### src/rtl/pre_decode.sv
// pre_decode: registered 1-to-4 priority demultiplexer. Each accepted beat lands in a
// one-entry output buffer chosen by in_sel; per-channel drain counters and an out-of-range counter.
module pre_decode #(
    parameter int W = 4
) (
    input  logic           clk,
    input  logic           rst,
    input  logic           in_valid,
    output logic           in_ready,
    input  logic [W-1:0]   in_data,
    input  logic [3:0]     in_sel,
    output logic [3:0]     out_valid,
    input  logic [3:0]     out_ready,
    output logic [4*W-1:0] out_data,
    output logic [31:0]    beat_cnt,
    output logic [7:0]     oor_cnt
);

    function automatic logic [1:0] decode_sel(input logic [3:0] sel);
        logic [1:0] t;
        case (sel)
            4'd0:    t = 2'd0;
            4'd1:    t = 2'd1;
            4'd2:    t = 2'd2;
            default: t = 2'd3;
        endcase
        return t;
    endfunction

    logic [1:0]     target_s;
    logic           ready_s;
    logic           accept_s;
    logic           oor_s;
    logic [3:0]     drain_s;
    logic [3:0]     load_s;
    logic [3:0]     out_valid_r;
    logic [4*W-1:0] out_data_r;
    logic [31:0]    beat_cnt_r;
    logic [7:0]     oor_cnt_r;

    // Target decode and handshake; only the target channel can stall the input
    always_comb begin
        target_s = decode_sel(in_sel);
        ready_s  = ~rst & (~out_valid_r[target_s] | out_ready[target_s]);
        accept_s = in_valid & ready_s;
        oor_s    = accept_s & (in_sel >= 4'd4);
        drain_s  = out_valid_r & out_ready;
        load_s   = accept_s ? (4'b0001 << target_s) : 4'b0000;
    end

    // Channel buffers and drain counters; a load wins over a drain so drain+accept refills
    always_ff @(posedge clk or posedge rst) begin
        if (rst) begin
            out_valid_r <= 4'b0000;
            out_data_r  <= {(4*W){1'b0}};
            beat_cnt_r  <= 32'd0;
        end else begin
            for (int k = 0; k < 4; k++) begin
                if (load_s[k]) begin
                    out_valid_r[k]       <= 1'b1;
                    out_data_r[k*W +: W] <= in_data;
                end else if (drain_s[k]) begin
                    out_valid_r[k] <= 1'b0;
                end else begin
                    out_valid_r[k] <= out_valid_r[k];
                end
                if (drain_s[k]) begin
                    beat_cnt_r[k*8 +: 8] <= beat_cnt_r[k*8 +: 8] + 8'd1;
                end else begin
                    beat_cnt_r[k*8 +: 8] <= beat_cnt_r[k*8 +: 8];
                end
            end
        end
    end

    // Saturating count of accepted beats whose select was above 3
    always_ff @(posedge clk or posedge rst) begin
        if (rst) begin
            oor_cnt_r <= 8'd0;
        end else if (oor_s && (oor_cnt_r != 8'hFF)) begin
            oor_cnt_r <= oor_cnt_r + 8'd1;
        end else begin
            oor_cnt_r <= oor_cnt_r;
        end
    end

    assign in_ready  = ready_s;
    assign out_valid = out_valid_r;
    assign out_data  = out_data_r;
    assign beat_cnt  = beat_cnt_r;
    assign oor_cnt   = oor_cnt_r;

endmodule

### config.mk
export PLATFORM = asap7
export DESIGN_NAME = pre_decode
export DESIGN_NICKNAME = d
export VERILOG_FILES = /design/src/rtl/pre_decode.sv
export SDC_FILE = /design/constraint.sdc
export NUM_CORES = 1
export LEC_CHECK = 0
export CAP_MARGIN = 15
export CORE_AREA = 1 1 12.3 12.5
export CORNER = TC
export CTS_CLUSTER_DIAMETER = 5
export DETAILED_ROUTE_END_ITERATION = 10
export DIE_AREA = 0 0 13.3 13.5
export DONT_BUFFER_PORTS = 1
export PLACE_DENSITY = 0.48
export SYNTH_ARGS = -nofsm -noshare
export SYNTH_HDL_FRONTEND = slang
export SYNTH_SLANG_ARGS = --single-unit
### constraint.sdc
# times in ps, capacitances in fF
create_clock -name clk -period 390 [get_ports clk]
set_clock_uncertainty 20 [all_clocks]
set_input_delay 39 -clock clk [delete_from_list [all_inputs] [get_ports clk]]
set_output_delay 39 -clock clk [all_outputs]
set_load 0.5 [all_outputs]
==> Yosys cells after proc, flatten, opt, wreduce, memory -nomap -nowiden <==
Cells that the tools add are included.
Widths: inputs -> output; s select.
{ "op_classes": {"addsub": 5, "order_cmp": 2, "n_eq_ne": 3, "n_shift": 1, "muxes": 14, "bitwise_logic": 7, "reduce_logical": 6} }
{ "ops": {"columns": ["cell", "count"], "rows": [
  ["$add 8x1->8 const B", 5],
  ["$mux 1", 10],
  ["$ne 8x8->1 const B", 1],
  ["$reduce_bool 2->1", 4],
  ["$pmux 2 s3", 1],
  ["$and 4x4->4", 1],
  ["$bmux 1 s2", 2],
  ["$eq 4x1->1 const B", 1],
  ["$eq 4x2->1 const B", 1],
  ["$ge 4x3->1 const B", 1],
  ["$logic_not 4->1", 1],
  ["$mux 4", 1],
  ["$shl 1x2->4 const A", 1],
  ["$and 1x1->1", 3],
  ["$lt 2x3->1 const B", 1],
  ["$not 1->1", 2],
  ["$logic_and 1x1->1", 1],
  ["$or 1x1->1", 1]
]} }
{ "totals": {"regBits": 60, "in_bits": 15, "wordCells": 51} }

==> Logic depth before layout (Yosys ltp) <==
{ "depth": {"ltp_word": 10, "depth_mapped": 7, "ltp_nobuf": 5} }

==> Least setup slack after synthesis <==
OpenSTA, ideal clock, no wires.
{ "synth_path": {"path_kind": "in2reg", "startpoint": "in rst", "endpoint": "reg out_data_r[10], in the netlist out_data[10]", "setup_ps": 18.9, "arrival_ps": 399.1, "t_required_ps": 351.1, "setup_slack_ps": -48.0, "cell_stages": 6, "path_buffers": 1, "path_cell_list": "INVx1 AND2x2 OA31x2 BUFx12f AO21x1 OA21x2"} }
{ "synth_between": {"elab_chain_cells": 4} }
{ "synth_rtl": {"columns": ["element", "line", "rtl"], "rows": [
  ["start: declaration", "7", "input logic rst,"],
  ["$not 1->1", "44", "ready_s = ~rst & (~out_valid_r[target_s] | out_ready[target_s]);"],
  ["$and 1x1->1", "44", null],
  ["$and 1x1->1", "45", "accept_s = in_valid & ready_s;"],
  ["$mux 4", "48", "load_s = accept_s ? (4'b0001 << target_s) : 4'b0000;"],
  ["end signal: assignment", "55", "out_data_r <= {(4*W){1'b0}};"],
  ["end signal: indexed assignment", "61", "out_data_r[k*W +: W] <= in_data;"],
  ["end: declaration", "37", "logic [4*W-1:0] out_data_r;"]
]} }
No other way between the ends.
A chain may end at the register's enable or synchronous reset.

==> Worst setup path after layout <==
{ "layout_path": {"startpoint": "reg out_valid_r[0], in the netlist out_valid[0]", "endpoint": "out in_ready"} }
{ "layout_between": {"elab_chain_cells": 5} }
{ "layout_rtl": {"columns": ["element", "line", "rtl"], "rows": [
  ["start: declaration", "36", "logic [3:0] out_valid_r;"],
  ["start signal: indexed assignment", "65", "out_valid_r[k] <= out_valid_r[k];"],
  ["$bmux 1 s2", "44", null],
  ["$mux 1 (implied by the code)", "44", null],
  ["$not 1->1", "44", null],
  ["$or 1x1->1", "44", null],
  ["$and 1x1->1", "44", null],
  ["end: declaration", "9", "output logic in_ready,"]
]} }
No other way between the ends. The select of a mux whose other input is x is not followed.

==> flow_summary_export.csv <==
group,metric,value,unit
global_route,grt_max_degree,61,
placement,hpwl,650,um
setup_path,crit_cells,4,
global_route,grt_pass1_wl,1380,um
timing,grt_setup_unrepaired,"no",
pwr,irDropWorstVdd,4.87,mV
die,die-area,180,sq um
clock_tree,htree_levels,3,
global_route,grt_pass1_vias,2725,
setup_path,cpPeakStageDelay,74,ps
detailed_routing,drc,0,
cells_and_area,finalNonFillerCells,470,
setup_path,cp-end-kind,"output pin",
clock_tree,clk_latency,62,ps
setup_path,startpoint_type,"flop",
die,initial_core_util,34.1,%
min_path,hold_path_class,"in2async",
synth,synth_area_leaders,"DFFASRHQNx1 (52%), XNOR2x2 (8.5%), INVx1 (7.1%)",
clock_tree,clock_sinks,60,
synth,ys_seq_area_share,52.3,%
setup_path,critPathTopFamily,"simple AND/OR/NAND/NOR gates",
clock_tree,cts_tree,"built",
cells_and_area,nets,398,
setup_path,ff2ff_path_depth,6,
setup_path,ff2ff_setup_slack,55,ps
setup_path,regToRegStartpoint,"out_valid[0]",
die,die_y,13.5,um
setup_path,crit_top_cell,"OR3x1",
die,std_cell_rows,42,
synth,syn-cell-area,43.4,sq um
clock_tree,path_clk_slew,21,ps
timing,period_minus_slack,352,ps
timing,min_period_over_period,90.3,%
setup_path,cpMaxStageDelayCell,"DFFASRHQNx1",
synth,yosysWarnings,1,
clock_tree,cts_buffers,9,
setup_path,critical_path.max_fanout,7,
cells_and_area,num-fill-cells,672,
synth,yosysTopAreaCellShare,52.3,%
die,ioPinCount,76,
global_route,grt.total_usage,6.30,%
placement,place_congestion,0.527,
synth,synth_common_cells,"INVx1 (71), DFFASRHQNx1 (60), XNOR2x2 (23), OA21x2 (20), OR3x1 (14)",
global_route,overflow,0,
cells_and_area,diodes,0,
timing,tns,0,ps
clock_tree,clockBufferDepth,2,
die,core,127,sq um
synth,synth_area_per_cell,0.154,sq um
clock_tree,postCtsSetupBuffers,0,
placement,port_buffers,0,
die,fp.dieW,13.3,um
setup_path,arrival,293,ps
cells_and_area,syn_to_final_growth,19.8,%
timing,slew_viol_final,0,
detailed_routing,antenna_left,0,
clock_tree,clockRootBuffer,"BUFx4",
setup_path,r2r_end,"out_data[10]",
synth,synth_cell_type_count,34,
synth,yosysMostFrequentCell,"INVx1",
setup_path,path_cells,"OR3x1 > OA211x2 > OR3x1 > AND2x2",
timing,hold_viol,0,
clock_tree,hold_buffers,31,
detailed_routing,drt-initial-drc-count,28,
synth,synth_flop_cell,"DFFASRHQNx1",
detailed_routing,via_per_inst,5.88,
pwr,powerDensity,11200,nW/um^2
pwr,p_leak,31.7,nW
detailed_routing,dr.pass1.iters,4,
synth,synthArstFlopShare,100,%
timing,max_freq,2.84,GHz
cells_and_area,layout-drive-gt1-share,31.3,%
synth,synth_seq_cells,60,
synth,yosysTopAreaCell,"DFFASRHQNx1",
timing,worst-slew-pin-transition,182,ps
setup_path,required,331,ps
detailed_routing,wl_per_cell,1.86,um
job,maxCapViolCount,0,
setup_path,cp.buffers_inverters,0,
synth,netlist_instances,282,
detailed_routing,drt-total-wl,873,um
placement,dp_cells,422,
detailed_routing,route.vias.total,2762,
clock_tree,cts-resized-gates,0,
setup_path,crit_type,"reg2out",
status,status,"finished, final reports clean",
timing,maxSlewHeadroom,43.2,%
timing,setup_viol,0,
==> metrics by stage <==
stage	worst slack (ps)	total power [mW]	cell area, sq um	hold WS [ps]	util (%)
after floorplan	53.8	0.421	46.0	29.7	-
after global placement	79.0	0.440	47.9	30.4	37.6
after detailed placement	75.3	0.441	47.9	30.5	37.6
after CTS	36.4	0.589	51.8	0.595	40.7
after global routing	27.6	0.608	52.1	0.408	40.9
final	37.9	0.583	52.1	0.610	40.9
==> placed cells by master (no fill, tap or decap), drive strengths merged <==
cell type	netlist	routed
OA211	1	1
NOR2	8	8
AND4	7	7
AO21	11	11
OR2	2	2
OR4	8	8
XNOR2	24	24
OA21	20	20
NAND3	2	2
OA22	1	1
NAND2	6	6
AO211	1	1
OR5	2	2
AND3	9	9
TIEHI	1	60
NOR3	3	3
AOI21	5	5
OAI21	8	8
AO31	1	1
DFFASRHQN	60	60
OR3	14	14
INV	71	72
AO32	1	1
BUF	4	48
AND2	11	11
OA31	1	1
==> power by group <==
group	total (mW)	switching [mW]	internal, mW	leakage [nW]
logic	0.159	0.0741	0.0854	18.8
clock network	0.139	0.0629	0.0763	2.11
registers	0.284	0.0448	0.239	10.8
total	0.583	0.182	0.401	31.7
==> metal layers <==
metal | vias to the layer above | GRT usage [%] | wire, um
M2 | 1538 | 13.5 | 346
M4 | 57 | 2.69 | 74
M3 | 136 | 11.8 | 399
M5 | 0 | 3.23 | 52
M7 | - | 0 | 0
M6 | 0 | 0 | 0
M1 | 1031 | - | -
==> worst max path at each step <==
stage | from | to | slack, ps
final | out_valid[0] | in_ready | 38
after global routing | out_valid[0] | in_ready | 28
after CTS | out_valid[0] | in_ready | 36
after detailed placement | out_valid[2] | out_data[3] | 75
after global placement | out_valid[2] | out_data[2] | 79
after floorplan | rst | out_data[10] | 54
==> cell type report <==
cell class	count	area, sq um	area share [%]
clock buffer	13	1.62	3.11
tap	84	2.45	4.71
multi-input combinational	146	16.9	32.4
inverter	71	3.12	5.99
clock inverter	1	0.0729	0.140
sequential	60	22.7	43.7
tie	60	2.62	5.04
timing repair buffer	35	2.57	4.93
==> worst register-to-register path: stages, from the launching register on <==
cell	delay, ps
DFFASRHQNx1	74
OR3x1	34
OA211x2	42
OA31x2	56
NAND2x1	44
OA21x2	31
BUFx2	17
==> registers in the layout, summed over array words and instances (netlist names) <==
register,count
beat_cnt,32
oor_cnt,8
out_data,16
out_valid,4
==> logic make-up (layout without fill, tap and decap cells) <==
| family | Yosys count | after routing | synth area share, % |
|---|---|---|---|
| other | 1 | 60 | 0.101 |
| buffers and inverters | 75 | 120 | 8.76 |
| flip-flops | 60 | 60 | 52.3 |
| XOR/XNOR | 24 | 24 | 8.89 |
| AO/OA/AOI/OAI | 50 | 50 | 12.9 |
| AND/OR/NAND/NOR | 72 | 72 | 17.0 |
(Power assumes the default switching activity.)
